### src/rtl/i2c_cmd_seq.sv
// i2c_cmd_seq: queues host I2C commands, issues them one at a time to a single-transfer
// I2C master and returns one response per command, in order. Define I2C_SEQ_TIMEOUT_EN for the transfer timeout/abort.
module i2c_cmd_seq #(
    parameter int unsigned FIFO_DEPTH     = 4,
    parameter int unsigned TIMEOUT_CYCLES = 4096
) (
    input  logic       clk,
    input  logic       rst,
    input  logic       cmd_valid,
    output logic       cmd_ready,
    input  logic [6:0] cmd_addr,
    input  logic       cmd_rw,
    input  logic       cmd_speed,
    input  logic [7:0] cmd_wdata,
    output logic       rsp_valid,
    input  logic       rsp_ready,
    output logic [7:0] rsp_data,
    output logic       rsp_err,
    output logic       m_start,
    output logic       m_abort,
    output logic [6:0] m_addr,
    output logic       m_rw,
    output logic       m_speed,
    output logic [7:0] m_wdata,
    input  logic       m_ready,
    input  logic [7:0] m_rdata,
    input  logic       m_nack
);
    localparam int unsigned PW    = (FIFO_DEPTH > 1) ? $clog2(FIFO_DEPTH) : 1;
    localparam int unsigned CW    = $clog2(FIFO_DEPTH + 1);
    localparam int unsigned CMD_W = 17;
    localparam int unsigned RSP_W = 9;

    if (FIFO_DEPTH < 2 || FIFO_DEPTH > 16 || (FIFO_DEPTH & (FIFO_DEPTH - 1)) != 0
        || TIMEOUT_CYCLES == 0) begin : g_bad_param
        $error("i2c_cmd_seq: FIFO_DEPTH must be a power of two in 2..16 and TIMEOUT_CYCLES nonzero");
    end

    typedef enum logic [2:0] {IDLE, ISSUE, WAIT_BUSY, WAIT_DONE, PUSH_RSP} state_t;
    state_t state;

    logic [CMD_W-1:0] cmd_mem [FIFO_DEPTH];
    logic [PW-1:0]    cmd_wr_ptr, cmd_rd_ptr;
    logic [CW-1:0]    cmd_count;
    logic [RSP_W-1:0] rsp_mem [FIFO_DEPTH];
    logic [PW-1:0]    rsp_wr_ptr, rsp_rd_ptr;
    logic [CW-1:0]    rsp_count;
    logic [RSP_W-1:0] rsp_head, rsp_wdata;
    logic             cmd_push, cmd_pop, rsp_push, rsp_pop, rsp_full;
    logic [7:0]       hold_data, done_data;
    logic             hold_err;

    // Handshake/status decode, all from registered occupancy
    assign cmd_ready = (cmd_count != CW'(FIFO_DEPTH));
    assign rsp_valid = (rsp_count != '0);
    assign rsp_full  = (rsp_count == CW'(FIFO_DEPTH));
    assign cmd_push  = cmd_valid && cmd_ready;
    assign cmd_pop   = (state == IDLE) && (cmd_count != '0) && m_ready;
    assign rsp_pop   = rsp_valid && rsp_ready;
    assign rsp_head  = rsp_mem[rsp_rd_ptr];
    assign rsp_data  = rsp_valid ? rsp_head[8:1] : 8'h00;
    assign rsp_err   = rsp_valid && rsp_head[0];
    assign done_data = m_rw ? m_rdata : 8'h00;

    // Completion is written straight into the response FIFO when it has room; PUSH_RSP parks otherwise
    assign rsp_push  = !rsp_full && (((state == WAIT_DONE) && m_ready) || (state == PUSH_RSP));
    assign rsp_wdata = (state == PUSH_RSP) ? {hold_data, hold_err} : {done_data, m_nack};

    always_ff @(posedge clk) begin
        if (cmd_push) cmd_mem[cmd_wr_ptr] <= {cmd_addr, cmd_rw, cmd_speed, cmd_wdata};
        if (rsp_push) rsp_mem[rsp_wr_ptr] <= rsp_wdata;
    end

    // FIFO pointers and occupancy; pointers wrap naturally at FIFO_DEPTH
    always_ff @(posedge clk) begin
        if (rst) begin
            cmd_wr_ptr <= '0;
            cmd_rd_ptr <= '0;
            cmd_count  <= '0;
            rsp_wr_ptr <= '0;
            rsp_rd_ptr <= '0;
            rsp_count  <= '0;
        end else begin
            if (cmd_push) cmd_wr_ptr <= cmd_wr_ptr + PW'(1);
            if (cmd_pop)  cmd_rd_ptr <= cmd_rd_ptr + PW'(1);
            if (rsp_push) rsp_wr_ptr <= rsp_wr_ptr + PW'(1);
            if (rsp_pop)  rsp_rd_ptr <= rsp_rd_ptr + PW'(1);
            case ({cmd_push, cmd_pop})
                2'b10:   cmd_count <= cmd_count + CW'(1);
                2'b01:   cmd_count <= cmd_count - CW'(1);
                default: cmd_count <= cmd_count;
            endcase
            case ({rsp_push, rsp_pop})
                2'b10:   rsp_count <= rsp_count + CW'(1);
                2'b01:   rsp_count <= rsp_count - CW'(1);
                default: rsp_count <= rsp_count;
            endcase
        end
    end

`ifdef I2C_SEQ_TIMEOUT_EN
    localparam int unsigned TW = $clog2(TIMEOUT_CYCLES + 1);
    logic [TW-1:0] tmo_count;
    logic          tmo_hit;
    assign tmo_hit = ((state == WAIT_BUSY) || (state == WAIT_DONE))
                     && (tmo_count == TW'(TIMEOUT_CYCLES - 1));
`else
    assign m_abort = 1'b0;
`endif

    // Transfer sequencer
    always_ff @(posedge clk) begin
        if (rst) begin
            state     <= IDLE;
            m_start   <= 1'b0;
            m_addr    <= '0;
            m_rw      <= 1'b0;
            m_speed   <= 1'b0;
            m_wdata   <= '0;
            hold_data <= '0;
            hold_err  <= 1'b0;
`ifdef I2C_SEQ_TIMEOUT_EN
            m_abort   <= 1'b0;
            tmo_count <= '0;
`endif
        end else begin
            m_start <= 1'b0;
`ifdef I2C_SEQ_TIMEOUT_EN
            m_abort <= 1'b0;
            if ((state == WAIT_BUSY) || (state == WAIT_DONE)) tmo_count <= tmo_count + TW'(1);
`endif
            case (state)
                IDLE: begin
                    if (cmd_pop) begin
                        {m_addr, m_rw, m_speed, m_wdata} <= cmd_mem[cmd_rd_ptr];
                        state <= ISSUE;
                    end
                end
                ISSUE: begin
                    m_start <= 1'b1;
                    state   <= WAIT_BUSY;
`ifdef I2C_SEQ_TIMEOUT_EN
                    tmo_count <= '0;
`endif
                end
                WAIT_BUSY: begin
`ifdef I2C_SEQ_TIMEOUT_EN
                    if (tmo_hit) begin
                        m_abort   <= 1'b1;
                        hold_data <= 8'h00;
                        hold_err  <= 1'b1;
                        state     <= PUSH_RSP;
                    end else
`endif
                    if (!m_ready) state <= WAIT_DONE;
                end
                WAIT_DONE: begin
                    if (m_ready) begin
                        hold_data <= done_data;
                        hold_err  <= m_nack;
                        state     <= rsp_full ? PUSH_RSP : IDLE;
                    end
`ifdef I2C_SEQ_TIMEOUT_EN
                    else if (tmo_hit) begin
                        m_abort   <= 1'b1;
                        hold_data <= 8'h00;
                        hold_err  <= 1'b1;
                        state     <= PUSH_RSP;
                    end
`endif
                end
                PUSH_RSP: begin
                    if (!rsp_full) state <= IDLE;
                end
                default: state <= IDLE;
            endcase
        end
    end
endmodule

### config.mk
export PLATFORM = ihp-sg13g2
export DESIGN_NAME = i2c_cmd_seq
export DESIGN_NICKNAME = d
export VERILOG_FILES = /design/src/rtl/i2c_cmd_seq.sv
export SDC_FILE = /design/constraint.sdc
export NUM_CORES = 1
export LEC_CHECK = 0
export BUFFER_PORTS_ARGS = -buffer_cell sg13g2_buf_1
export CELL_PAD_IN_SITES_DETAIL_PLACEMENT = 1
export CELL_PAD_IN_SITES_GLOBAL_PLACEMENT = 2
export CORE_MARGIN = 22
export CORE_UTILIZATION = 40
export DETAILED_ROUTE_END_ITERATION = 6
export GPL_TIMING_DRIVEN = 1
export PLACE_DENSITY_LB_ADDON = 0.1
export SLEW_MARGIN = 20
export SYNTH_ARGS = -nofsm -noshare
export SYNTH_HDL_FRONTEND = slang
export SYNTH_SLANG_ARGS = --single-unit
export TNS_END_PERCENT = 5
### constraint.sdc
create_clock -name clk -period 2.2 [get_ports clk]
set_input_delay 0.44 -clock clk [delete_from_list [all_inputs] [get_ports clk]]
set_output_delay 0.44 -clock clk [all_outputs]
set_load 0.01 [all_outputs]
Yosys cells after proc, flatten, opt, wreduce, memory -nomap -nowiden
Memories as Yosys holds them, arrays and structs flattened. A register that Yosys moved wholly into a read port is not among the register bits.
Cells that the tools add are included.
Widths: inputs -> output; s select.
Operators by class
  add/subtract/negate cells: 8
  eq/ne operators: 14
  multiplexer cells: 18
  reductions and logical operators: 17
Operator list (number)
  $mux 8: 2
  $mux 3: 5
  $pmux 3 s5: 1
  $pmux 3 s2: 2
  $mux 9: 1
  $add 2x1->2 const B: 4
  $ne 2x2->1 const B: 4
  $logic_and 1x1->1: 7
  $add 3x1->3 const B: 2
  $eq 3x2->1 const B: 2
  $eq 3x3->1 const B: 2
  $reduce_bool 3->1: 2
  $sub 3x1->3 const B: 2
  $mux 1: 5
  $eq 2x1->1 const B: 2
  $eq 2x2->1 const B: 2
  $mux 2: 2
  $reduce_and 2->1: 2
  $reduce_and 4->1: 1
  $reduce_bool 2->1: 2
  $eq 3x1->1 const B: 1
  $logic_not 3->1: 1
  $ne 3x3->1 const B: 1
  $logic_not 1->1: 1
  $logic_or 1x1->1: 1
Storage, ports and cells
  bits in registers: 27
  memory bits (writable): 104
  memories: 2
Memories
  cmd_mem: depth 4, width 17, read ports 1, clocked after Yosys merged registers in 1, write ports 1, RTL line 42  | logic [CMD_W-1:0] cmd_mem [FIFO_DEPTH];
  rsp_mem: depth 4, width 9, read ports 1, clocked after Yosys merged registers in 1, write ports 1, RTL line 45  | logic [RSP_W-1:0] rsp_mem [FIFO_DEPTH];

Depth between registers and ports, before layout
Gate-level depths: netlist of run 1.
  depth after elaboration: 6
  mapped depth: 8
  depth with buffers taken out: 4

Least setup slack after synthesis of run 1
No wires, ideal clock.
  kind: input to register
  start point: input port m_ready
  end point: memory rsp_mem[0][1]
  data arrival time: 1.101 ns
  data required time: 2.078 ns
  slack: 0.977 ns
  cell stages on the path: 6
  buffers on the path: 2
  cells stage by stage: nor2b_2 -> a22oi_1 -> buf_4 -> nor4_2 -> buf_8 -> mux2_1
On the way
  longest elaborated chain between the ends: 5
RTL lines
  start: declaration: RTL line 25  | input logic m_ready,
  $logic_and 1x1->1: RTL line 66  | assign rsp_push = !rsp_full && (((state == WAIT_DONE) && m_ready) || (state == PUSH_RSP));
  $logic_or 1x1->1: RTL line 66
  $logic_and 1x1->1: RTL line 66
  $mux 1: RTL line 71  | if (rsp_push) rsp_mem[rsp_wr_ptr] <= rsp_wdata;
  $mux 1 (implied by the code): RTL line 71
  end: declaration: RTL line 45
No other way between the ends.

==> summary.md, run 1 <==
| Metric | Value |
|---|---|
| End point of the worst hold path | `hold_err` |
| Reg2reg setup slack | `0.74 ns` |
| Number of different library cells in the post-synthesis netlist | `40` |
| Leakage | `1040 nW` |
| Worst clock skew | `0.00807 ns` |
| Worst hold path class | `in -> reg` |
| Routed len/inst | `27.9 um` |
| Routed Antenna Nets | `0` |
| Switching part of the total power | `0.162` |
| Pwr Density | `508 mW/mm^2` |
| Clock share of power | `0.388` |
| Sum of negative setup slack | `0 ns` |
| Reg2Reg Launch Point | `state[2]` |
| Combinational cell fraction of total power | `0.066` |
| DIE AREA | `0.0504 mm^2` |
| Path type of the worst setup path | `reg -> out` |
| # resized after CTS | `0` |
| HP Start | `m_nack` |
| First-pass GRT wire length | `35,800 um` |
| Status | `complete, but fails checks` |
| Source-to-sink clock delay at the later pin of the worst-skew pair | `0.37 ns` |
| Post-detailed-route DRC marker count | `0` |
| Critical R2R Capture | `rsp_count[0]` |
| Top post-synthesis cells by area | `dfrbpq_1 (56%), mux2_1 (16%), mux4_1 (7.6%)` |
| Relative slew margins | `0.805` |
| Average size of a mapped cell | `23.8 um^2` |
| Critical path startpoint category | `flip-flop` |
| Setup violations, final | `0` |
| Ys Warns | `1` |
| Endpoints failing hold | `0` |
| Required time of the worst setup path | `1.76 ns` |
| Fin crit share | `0.841` |
| Number of buffers added on ports | `59` |
| Setup repair after global routing missed its margin | `false` |
| Quantity of hold-fixing buffers added after cts | `0` |
| Sw power | `0.00130 W` |
| Global route overflow | `0` |
| Weighted congestion reported at the end of routability-driven placement | `0.496` |
| Max Fclk | `540 MHz` |
| Largest fanout on the critical path | `8` |
| Layout overhead on the synthesized area | `21.1%` |
| Crit-path most repeated cell | `buf_1` |
| Iter 0 DRT Violations | `165` |
| Initial cell density of the core | `0.408` |
| Simple-gate portion of the synthesized area | `0.0982` |
| # Taps | `0` |
| Multiplexer share of the synthesized area | `0.236` |
| Share of the synthesized area in compound gates (AO/OA/AOI/OAI) | `0.0383` |
| Finished Cell Area | `0.0158 mm^2` |
| Placeable core region | `0.0320 mm^2` |
| Overall global routing resource usage | `0.0617` |
| Gate count after technology mapping | `547` |
| Fraction of layout cells with a size suffix above 1 | `0.0833` |
| Number of rows created at floorplan | `47` |
| Largest net degree at the start of global routing | `17` |
| Die Height | `225 um` |
| Failing checks | `fanout limit` |
| Cells traversed along the worst timing path | `buf_1, mux4_1, and2_1, buf_1` |
| Number of placed I/O pins | `61` |
| Fin. max-slew vios | `0` |
| Setup Fix Bufs, Post-CTS | `0` |
| Clock tree from TritonCTS | `done` |
| Minimum clock period | `1.85 ns` |
| Number of global-route vias before repair | `5,118` |
| Area share of the leading cell type in the synthesized netlist | `0.564` |
| Number of cells on the worst hold path | `3` |
| Area of the mapped netlist | `0.0130 mm^2` |
| Post-detailed-placement cell area | `0.0142 mm^2` |
| Worst-Margin Slew | `0.489 ns` |
| Element type at the critical path end | `output port` |
| Most used DFF post-synth | `dfrbpq_1` |
| Main combinational cell family by area after synthesis | `multiplexers` |
| Internal Pwr Total | `0.00671 W` |
| Seq pwr share | `0.545` |
| Final Net Count | `839` |
| TritonCTS Buffers | `49` |
| Worst EP arrival | `1.41 ns` |
| Clock transition at the registers of the reported paths | `0.02 ns` |
| VDD IR-drop max | `0.00561 V` |
| Buffer type at the clock tree root | `buf_8` |
| #FFs+latches synth | `150` |
| CTS max path bufs | `3` |
| Final Routed Wirelength | `22,800 um` |
| Critical Path Slowest Stage Cell | `buf_1` |
| Iteration count of the initial detailed-routing pass | `4` |
| Count of clock tree sinks | `150` |
| Die boundary width | `225 um` |
| MaxCap Viol Count | `0` |
| Number of max-fanout violations in the final report | `1` |
| Most area-hungry cell type in the Yosys netlist | `dfrbpq_1` |
| Vias | `4,507` |
| Sequential element share of the synthesized area | `0.564` |
| Initial antenna violation count | `0` |
| Worst path max stage delay | `0.34 ns` |
| Number of H-tree branching levels | `5` |
| Vias per cell | `5.52` |
| PnR Total Power | `0.00801 W` |
| Ant. Diodes | `0` |
| R2R cell count | `6` |
| HPWL after DPL | `17,300 um` |
| Area share of xor/xnor cells in the synthesized design | `0.00557` |
power groups by stage:
stage	combinational [W]	clock, W	sequential, W
after floorplan	0.000447	0	0.00435
after global placement	0.000516	0	0.00439
after detailed placement	0.000530	0	0.00441
after CTS	0.000536	0.00316	0.00438
after global routing	0.000588	0.00330	0.00440
final	0.000531	0.00311	0.00437
cell usage in the layout (no fill, tap or decap), types with 3 or more instances in the layout:
cell type and n:
dfrbpq_1 150, tiehi 150, mux2_1 115, buf_1 97, nand2_1 61, a21oi_1 34
buf_8 33, mux4_1 26, and2_1 22, inv_1 22, buf_16 16, nor2_1 10
nand3_1 9, o21ai_1 8, buf_2 7, nor3_1 6, a21o_1 5, or3_1 4
nor4_2 4, nor4_1 4, xnor2_1 3, nand2b_1 3, nand4_1 3, nand3b_1 3
and4_1 3
critical path, delay by kind of cell, from the launching register on:
family / cells / cell delay (ns)
buffers and inverters: 2 / 0.43
multiplexers: 1 / 0.32
flip-flops: 1 / 0.21
AND/OR/NAND/NOR: 1 / 0.09
final cells by class:
cell class | count | area [um^2]
sequential | 150 | 7350
inverter | 13 | 72.6
fill | 2029 | 16200
multi-input combinational | 338 | 4930
timing repair buffer | 105 | 782
clock inverter | 10 | 54.4
tie | 151 | 1100
clock buffer | 49 | 1500
metal layers:
layer / GRT usage / vias up / wire, um
Metal2: 0.160 / 2009 / 13000
Metal4: 0 / 0 / 149
Metal3: 0.0944 / 33 / 9650
Metal1: - / 2465 / -
Metal5: 0 / - / 0
how the worst max path moves through the flow:
| stage | start | to | depth (start not counted) |
|---|---|---|---|
| after floorplan | m_ready | rsp_mem[0][1] | 6 |
| after global placement | cmd_valid | cmd_mem[3][13] | 6 |
| after detailed placement | m_ready | rsp_count[0] | 7 |
| after CTS | flip-flop | rsp_data[1] | 4 |
| after global routing | flip-flop | rsp_data[1] | 4 |
| final | flip-flop | rsp_data[6] | 4 |
sequential cells by signal, summed over array words and instances (netlist names), 3 cells and up, named ones only:
name / cells
rsp_count: 3
state: 3
hold_data: 8
cmd_mem: 68
cmd_count: 3
m_addr: 7
m_wdata: 8
rsp_mem: 36
stage by stage:
step	setup slack, ns	util	cells	hold slack [ns]
floorplan	0.977	-	696	0.277
global placement	0.492	0.445	757	0.286
detailed placement	0.454	0.445	757	0.292
CTS	0.304	0.494	816	0.280
global route	0.260	0.494	816	0.279
finish	0.349	0.494	816	0.283
synth_stat cells (all sizes together), types with 5 or more instances:
cell type  instances
dfrbpq           150
nor4               8
nor2              12
and2              22
o21ai              8
a21oi             35
a21o               5
nand2             62
mux4              26
nand3              9
nor3               7
inv               13
mux2             115
buf               44
cell families (layout without fill, tap and decap cells):
logic type / after synthesis / after routing
DFF: 150 / 150
AOI/OAI and AO/OA: 51 / 51
and+or+nand+nor: 141 / 141
xor gates and xnor gates: 5 / 5
muxes: 141 / 141
other: 2 / 151
buffers and inverters: 57 / 177
Power figures use the tool's default switching activity.
==> run 2: changes to the inputs <==
Clock period 2.2 ns to 1.6 ns, I/O delays scaled along.
==> run 2 against run 1 <==
- critical path type unchanged
- final cell count up 0.61%
- critical path depth unchanged
- via count is 0.27% higher
- the flow still finishes with violations (fanout limit)
- clock skew is 0.0021 ns lower
- utilization is 0.45 points higher
- clock-buffer cell count is the same
- hold slack worse by 0.11 ns
- clock power grew 37%
==> summary.md, run 2 (same netlist as run 1, synthesis figures left out) <==
| Metric | Value |
|---|---|
| Largest net degree at the start of global routing | `17 (unchanged)` |
| Largest register by flop count | `cmd_mem` |
| Global route overflow | `0 (unchanged)` |
| Fin. max-slew vios | `0 (unchanged)` |
| Final Routed Wirelength | `22,400 um (-1.6%)` |
| Combinational cell fraction of total power | `0.068 (+0.002)` |
| Post-detailed-route DRC marker count | `0 (unchanged)` |
| VDD IR-drop max | `0.0113 V (+100%)` |
| Final Net Count | `844 (+0.60%)` |
| DIE AREA | `0.0504 mm^2 (unchanged)` |
| Bufs and invs on worst path | `2 (unchanged)` |
| Routed len/inst | `27.3 um (-2.2%)` |
| Minimum clock period | `1.46 ns` |
| Failing checks | `fanout limit` |
| Iteration count of the initial detailed-routing pass | `4 (unchanged)` |
| Sum of negative setup slack | `0 ns (unchanged)` |
| Commonest cells after routing, fill and taps aside | `dfrbpq_1 (150), tiehi (150), mux2_1 (115)` |
| Worst EP arrival | `1.14 ns (-0.27 ns)` |
| MaxCap Viol Count | `0 (unchanged)` |
| Worst path max stage delay | `0.24 ns (-0.10 ns)` |
| Number of H-tree branching levels | `5 (unchanged)` |
| Die boundary width | `225 um (unchanged)` |
| Routing usage on Metal4 | `0 (unchanged)` |
| Element type at the critical path end | `output port` |
| Buffer type at the clock tree root | `buf_8` |
| Post-route setup slack | `0.136 ns (-0.213 ns)` |
| Max Fclk | `683 MHz` |
| Clock tree from TritonCTS | `done` |
| Leakage | `1040 nW (-0.19%)` |
| Placeable core region | `0.0320 mm^2 (unchanged)` |
| Worst clock skew | `0.00592 ns (-0.00215 ns)` |
| Pwr Density | `692 mW/mm^2 (+36%)` |
| Clock share of power | `0.388 (about the same)` |
| Max FFs per register | `68 (unchanged)` |
| Sw power | `0.00178 W (+37%)` |
| CTS max path bufs | `3 (unchanged)` |
| Setup Slack @ Placement | `0.132 ns (-0.322 ns)` |
| Largest delay share family, worst path | `multiplexers` |
| Quantity of hold-fixing buffers added after cts | `0 (unchanged)` |
| Path type of the worst setup path | `reg -> out` |
| Critical Path Slowest Stage Cell | `mux4_1` |
| Number of rows created at floorplan | `47 (unchanged)` |
| First-pass GRT wire length | `36,000 um (+0.32%)` |
| Number of placed I/O pins | `61 (unchanged)` |
| Routed Antenna Nets | `0 (unchanged)` |
| Overall global routing resource usage | `0.0617 (about the same)` |
| Iter 0 DRT Violations | `170 (+3.0%)` |
| HPWL after DPL | `17,200 um (-0.47%)` |
| Number of max-fanout violations in the final report | `1 (unchanged)` |
| Clock transition at the registers of the reported paths | `0.02 ns (about the same)` |
| Weighted congestion reported at the end of routability-driven placement | `0.502 (+1.3%)` |
| Critical path startpoint category | `flip-flop` |
| Relative slew margins | `0.873 (+0.0685)` |
| Worst-Margin Slew | `0.318 ns (-0.172 ns)` |
| Setup violations, final | `0 (unchanged)` |
| Metal2 Usage GRT | `0.159 (-0.000435)` |
| Layout overhead on the synthesized area | `22.2%` |
| Number of buffers added on ports | `59 (unchanged)` |
| Switching part of the total power | `0.161 (-0.000956)` |
| TritonCTS Buffers | `49 (unchanged)` |
| Setup Fix Bufs, Post-CTS | `0 (unchanged)` |
| Vias | `4,519 (+0.27%)` |
| Cells traversed along the worst timing path | `buf_8, mux4_1, and2_1, buf_1` |
| Ant. Diodes | `0 (unchanged)` |
| Worst hold path class | `in -> reg` |
| PnR Total Power | `0.0110 W (+38%)` |
| Internal Pwr Total | `0.00924 W (+38%)` |
| Vias per cell | `5.50 (-0.34%)` |
| Metal3 layer usage reported by global route | `0.0948 (+0.000404)` |
| Setup repair after global routing missed its margin | `false` |
| Number of global-route vias before repair | `5,321 (+4.0%)` |
| # Taps | `0 (unchanged)` |
| Fin crit share | `0.915` |
| Regs by FF count | `cmd_mem (68), rsp_mem (36)` |
| Fraction of layout cells with a size suffix above 1 | `0.0974 (+0.0141)` |
| Seq pwr share | `0.545 (about the same)` |
| Die Height | `225 um (unchanged)` |
| Smallest hold slack | `0.176 ns (-0.107 ns)` |
| Largest fanout on the critical path | `8 (unchanged)` |
| Count of clock tree sinks | `150 (unchanged)` |
| Source-to-sink clock delay at the later pin of the worst-skew pair | `0.37 ns (about the same)` |
| Initial antenna violation count | `0 (unchanged)` |
| Status | `complete, but fails checks` |
| Grt peak-use layer | `Metal2` |
| Initial cell density of the core | `0.408 (unchanged)` |
| Endpoints failing hold | `0 (unchanged)` |
| Required time of the worst setup path | `1.28 ns (-0.48 ns)` |
-- run 2: power groups by stage --
stage	Clock, W	Combinational (W)	Sequential, W
after floorplan	0	0.000615	0.00597
after global placement	0	0.000725	0.00604
after detailed placement	0	0.000746	0.00606
after CTS	0.00436	0.000754	0.00602
after global routing	0.00454	0.000830	0.00605
final	0.00427	0.000745	0.00600
-- run 2: per-stage QoR --
step | cells | instance area [um^2] | utilization
after detailed placement | 762 | 14400 | 0.449
after CTS | 821 | 15900 | 0.498
after floorplan | 696 | 14100 | -
final | 821 | 15900 | 0.498
after global placement | 762 | 14400 | 0.449
after global routing | 821 | 15900 | 0.498
-- run 2: timing repair --
action	in CTS	in global routing
setup endpoints to repair	0	8
endpoints found under the hold margin	0	0
gates resized for setup	0	2
-- run 2: cell type report --
type                       count  area [um^2]
fill                        1997        16000
sequential                   150         7350
multi-input combinational    338         4930
clock buffer                  49         1500
tie                          151         1100
timing repair buffer         110          925
inverter                      13         72.6
clock inverter                10         54.4
-- run 2: routing by layer --
| layer | share of wire | wire length (um) |
|---|---|---|
| Metal2 | 0.57 | 12800 |
| Metal3 | 0.43 | 9650 |
| Metal4 | 0.0015 | 34 |
| Metal5 | 0 | 0 |
-- run 2: worst paths after layout --
| kind | cells past startpoint | startpoint | endpoint | slack [ns] |
|---|---|---|---|---|
| setup / recovery | 4 | flip-flop | rsp_data[4] | 0.14 |
| hold reg to reg | 2 | hold_data[0] | hold_data[0] | 0.30 |
| hold / removal | 3 | m_nack | hold_err | 0.18 |
| setup reg to reg | 6 | state[1] | rsp_count[0] | 0.29 |
-- run 2: worst min-delay path, delay by kind of cell --
family | cells | cell delay [ns]
compound gates | 1 | 0.05
buf+inv | 1 | 0.08
simple gates | 1 | 0.05
==> run 3: changes to the inputs <==
Settings changed: CORE_MARGIN 22 to 20, PLACE_DENSITY from default to 0.87, PLACE_DENSITY_LB_ADDON 0.1 to default.
==> run 3 against run 2 <==
- the flow still finishes with violations (fanout limit)
- sequential share of layout area grew 0.38 points
- routed wire length increased by 2.7%
- total power increased by 0.29%
- flip-flop and latch count stayed put
- utilization is 0.40 points lower
- fmax is 1.2% lower
- die area down 3.5%
- combinational power down 0.8%
- global-route usage grew 0.38 points
- final cell count fell by 0.85%
- critical path depth stayed put
- critical endpoint is now rsp_data[0]
- highest routed layer unchanged
==> summary.md, run 3 (same netlist as run 1, synthesis figures left out) <==
| Metric | Value |
|---|---|
| Status | `complete, but fails checks` |
| Failing checks | `fanout limit` |
| Metal2 Wirelength | `13,800 um (+7.9%)` |
| Number of global-route vias before repair | `5,133 (-3.5%)` |
| Number of rows created at floorplan | `47 (unchanged)` |
| Largest net degree at the start of global routing | `17 (unchanged)` |
| Path type of the worst setup path | `reg -> out` |
| Fin. max-slew vios | `0 (unchanged)` |
| Final Net Count | `837 (-0.83%)` |
| # resized after CTS | `1 (+1)` |
| TritonCTS Buffers | `49 (unchanged)` |
| Total length of routed Metal4 wires | `221 um (+550%)` |
| MaxCap Viol Count | `0 (unchanged)` |
| HPWL after DPL | `17,300 um (+0.61%)` |
| Minimum clock period | `1.48 ns (+0.0174 ns)` |
| Number of buffers added on ports | `59 (unchanged)` |
| Leakage | `1040 nW (+0.11%)` |
| Clock share of power | `0.389 (about the same)` |
| Pwr Density | `700 mW/mm^2 (+1.1%)` |
| Fin crit share | `0.926 (+0.0109)` |
| DIE AREA | `0.0486 mm^2 (-3.5%)` |
| Number of fill cells | `2,015 (+0.90%)` |
| Post-Place Cells | `755 (-0.92%)` |
| Finished Cell Area | `0.0158 mm^2 (-0.81%)` |
| WL Metal3 | `9050 um (-6.2%)` |
| Routed Antenna Nets | `0 (unchanged)` |
| Endpoints failing hold | `0 (unchanged)` |
| Buffer type at the clock tree root | `buf_8` |
| Combined flip-flop and latch cell area | `0.00735 mm^2 (unchanged)` |
| Source-to-sink clock delay at the later pin of the worst-skew pair | `0.37 ns (about the same)` |
| Quantity of hold-fixing buffers added after cts | `0 (unchanged)` |
| Final Routed Wirelength | `23,000 um (+2.7%)` |
| Setup repair after global routing missed its margin | `false` |
| Vias | `4,528 (+0.20%)` |
| Overall global routing resource usage | `0.0655 (+0.00383)` |
| Sum of negative setup slack | `0 ns (unchanged)` |
| Initial cell density of the core | `0.408 (unchanged)` |
| PnR Total Power | `0.0111 W (+0.29%)` |
| Global route overflow | `0 (unchanged)` |
| Largest fanout on the critical path | `8 (unchanged)` |
| Internal Pwr Total | `0.00923 W (-0.17%)` |
| Seq pwr share | `0.544 (about the same)` |
| R2R cell count | `5 (-1)` |
| Clock transition at the registers of the reported paths | `0.03 ns (about the same)` |
| Iteration count of the initial detailed-routing pass | `4 (unchanged)` |
| Non-filler cells, final | `814 (-0.85%)` |
| CTS max path bufs | `3 (unchanged)` |
| Largest register by flop count | `cmd_mem` |
| # Taps | `0 (unchanged)` |
| Worst-Margin Slew | `0.349 ns (+0.0316 ns)` |
| Max FFs per register | `68 (unchanged)` |
| Combinational cell fraction of total power | `0.067 (about the same)` |
| Setup Fix Bufs, Post-CTS | `0 (unchanged)` |
| First-pass GRT wire length | `36,400 um (+1.1%)` |
| VDD IR-drop max | `0.00818 V (-28%)` |
| Ant. Diodes | `0 (unchanged)` |
| Regs by FF count | `cmd_mem (68), rsp_mem (36)` |
| Die boundary width | `221 um (-1.8%)` |
| Fraction of layout cells with a size suffix above 1 | `0.0934 (-0.00408)` |
| Setup violations, final | `0 (unchanged)` |
| Commonest cells after routing, fill and taps aside | `dfrbpq_1 (150), tiehi (150), mux2_1 (115)` |
| Die Height | `221 um (-1.8%)` |
| Initial antenna violation count | `0 (unchanged)` |
| Number of placed I/O pins | `61 (unchanged)` |
| Worst EP arrival | `1.16 ns (+0.02 ns)` |
| Number of H-tree branching levels | `5 (unchanged)` |
| Switching part of the total power | `0.165 (+0.00380)` |
| Worst clock skew | `0.00668 ns (+0.000762 ns)` |
| Relative slew margins | `0.861 (-0.0126)` |
| Placeable core region | `0.0320 mm^2 (unchanged)` |
| Iter 0 DRT Violations | `124 (-27%)` |
| Max Fclk | `675 MHz (-1.2%)` |
| Post-detailed-placement cell area | `0.0142 mm^2 (-0.95%)` |
| Weighted congestion reported at the end of routability-driven placement | `0.488 (-2.9%)` |
| Total area of multi-input combinational cells | `0.00493 mm^2 (unchanged)` |
| Count of clock tree sinks | `150 (unchanged)` |
| Element type at the critical path end | `output port` |
| Number of cells on the worst hold path | `3 (unchanged)` |
| Worst hold path class | `in -> reg` |
| Routed len/inst | `28.3 um (+3.6%)` |
| Number of max-fanout violations in the final report | `1 (unchanged)` |
| Clock tree from TritonCTS | `done` |
| Sw power | `0.00183 W (+2.6%)` |
| Required time of the worst setup path | `1.28 ns (about the same)` |
| Vias per cell | `5.56 (+1.1%)` |
| Post-detailed-route DRC marker count | `0 (unchanged)` |
| Layout overhead on the synthesized area | `21.2%` |
| Critical path startpoint category | `flip-flop` |
==> run 3: path summary, 6_finish.rpt <==
path | to | slack, ns | start
min reg2reg | m_addr[0] | 0.29 | m_addr[0]
min | hold_err | 0.16 | m_nack
max | rsp_data[0] | 0.12 | flip-flop
max reg2reg | rsp_count[0] | 0.23 | state[1]
==> run 3: routing by layer <==
layer,share of wire,vias up,GRT usage
Metal1,-,2457,-
Metal2,0.60,2040,0.176
Metal3,0.39,31,0.0941
Metal4,0.0096,0,0.00110
Metal5,0,-,0
==> run 3: through the flow <==
stage,setup WS (ns),hold slack [ns],utilization
final,0.119,0.160,0.494
after global routing,0.0408,0.156,0.494
after floorplan,0.497,0.277,-
after global placement,0.127,0.286,0.445
after detailed placement,0.0762,0.291,0.445
after CTS,0.00719,0.157,0.494
==> run 3: layout make-up <==
type | instances | area share
clock inverters | 10 | 0.00344
inverters | 13 | 0.00459
repair buffers | 103 | 0.0504
clock buffers | 49 | 0.0952
multi-input cells | 338 | 0.312
tie cells | 151 | 0.0694
flip-flops and latches | 150 | 0.465
==> run 3: critical path, stage by stage, from the launching register on <==
cell and delay (ns):
dfrbpq_1 0.23, buf_8 0.14, mux4_1 0.24, and2_1 0.09, buf_1 0.09
==> run 3: power groups by stage <==
stage	clock network, W	logic (W)	registers [W]
finish	0.00430	0.000739	0.00602
global route	0.00453	0.000819	0.00606
CTS	0.00435	0.000746	0.00603
detailed placement	0	0.000739	0.00606
global placement	0	0.000709	0.00602
floorplan	0	0.000615	0.00597
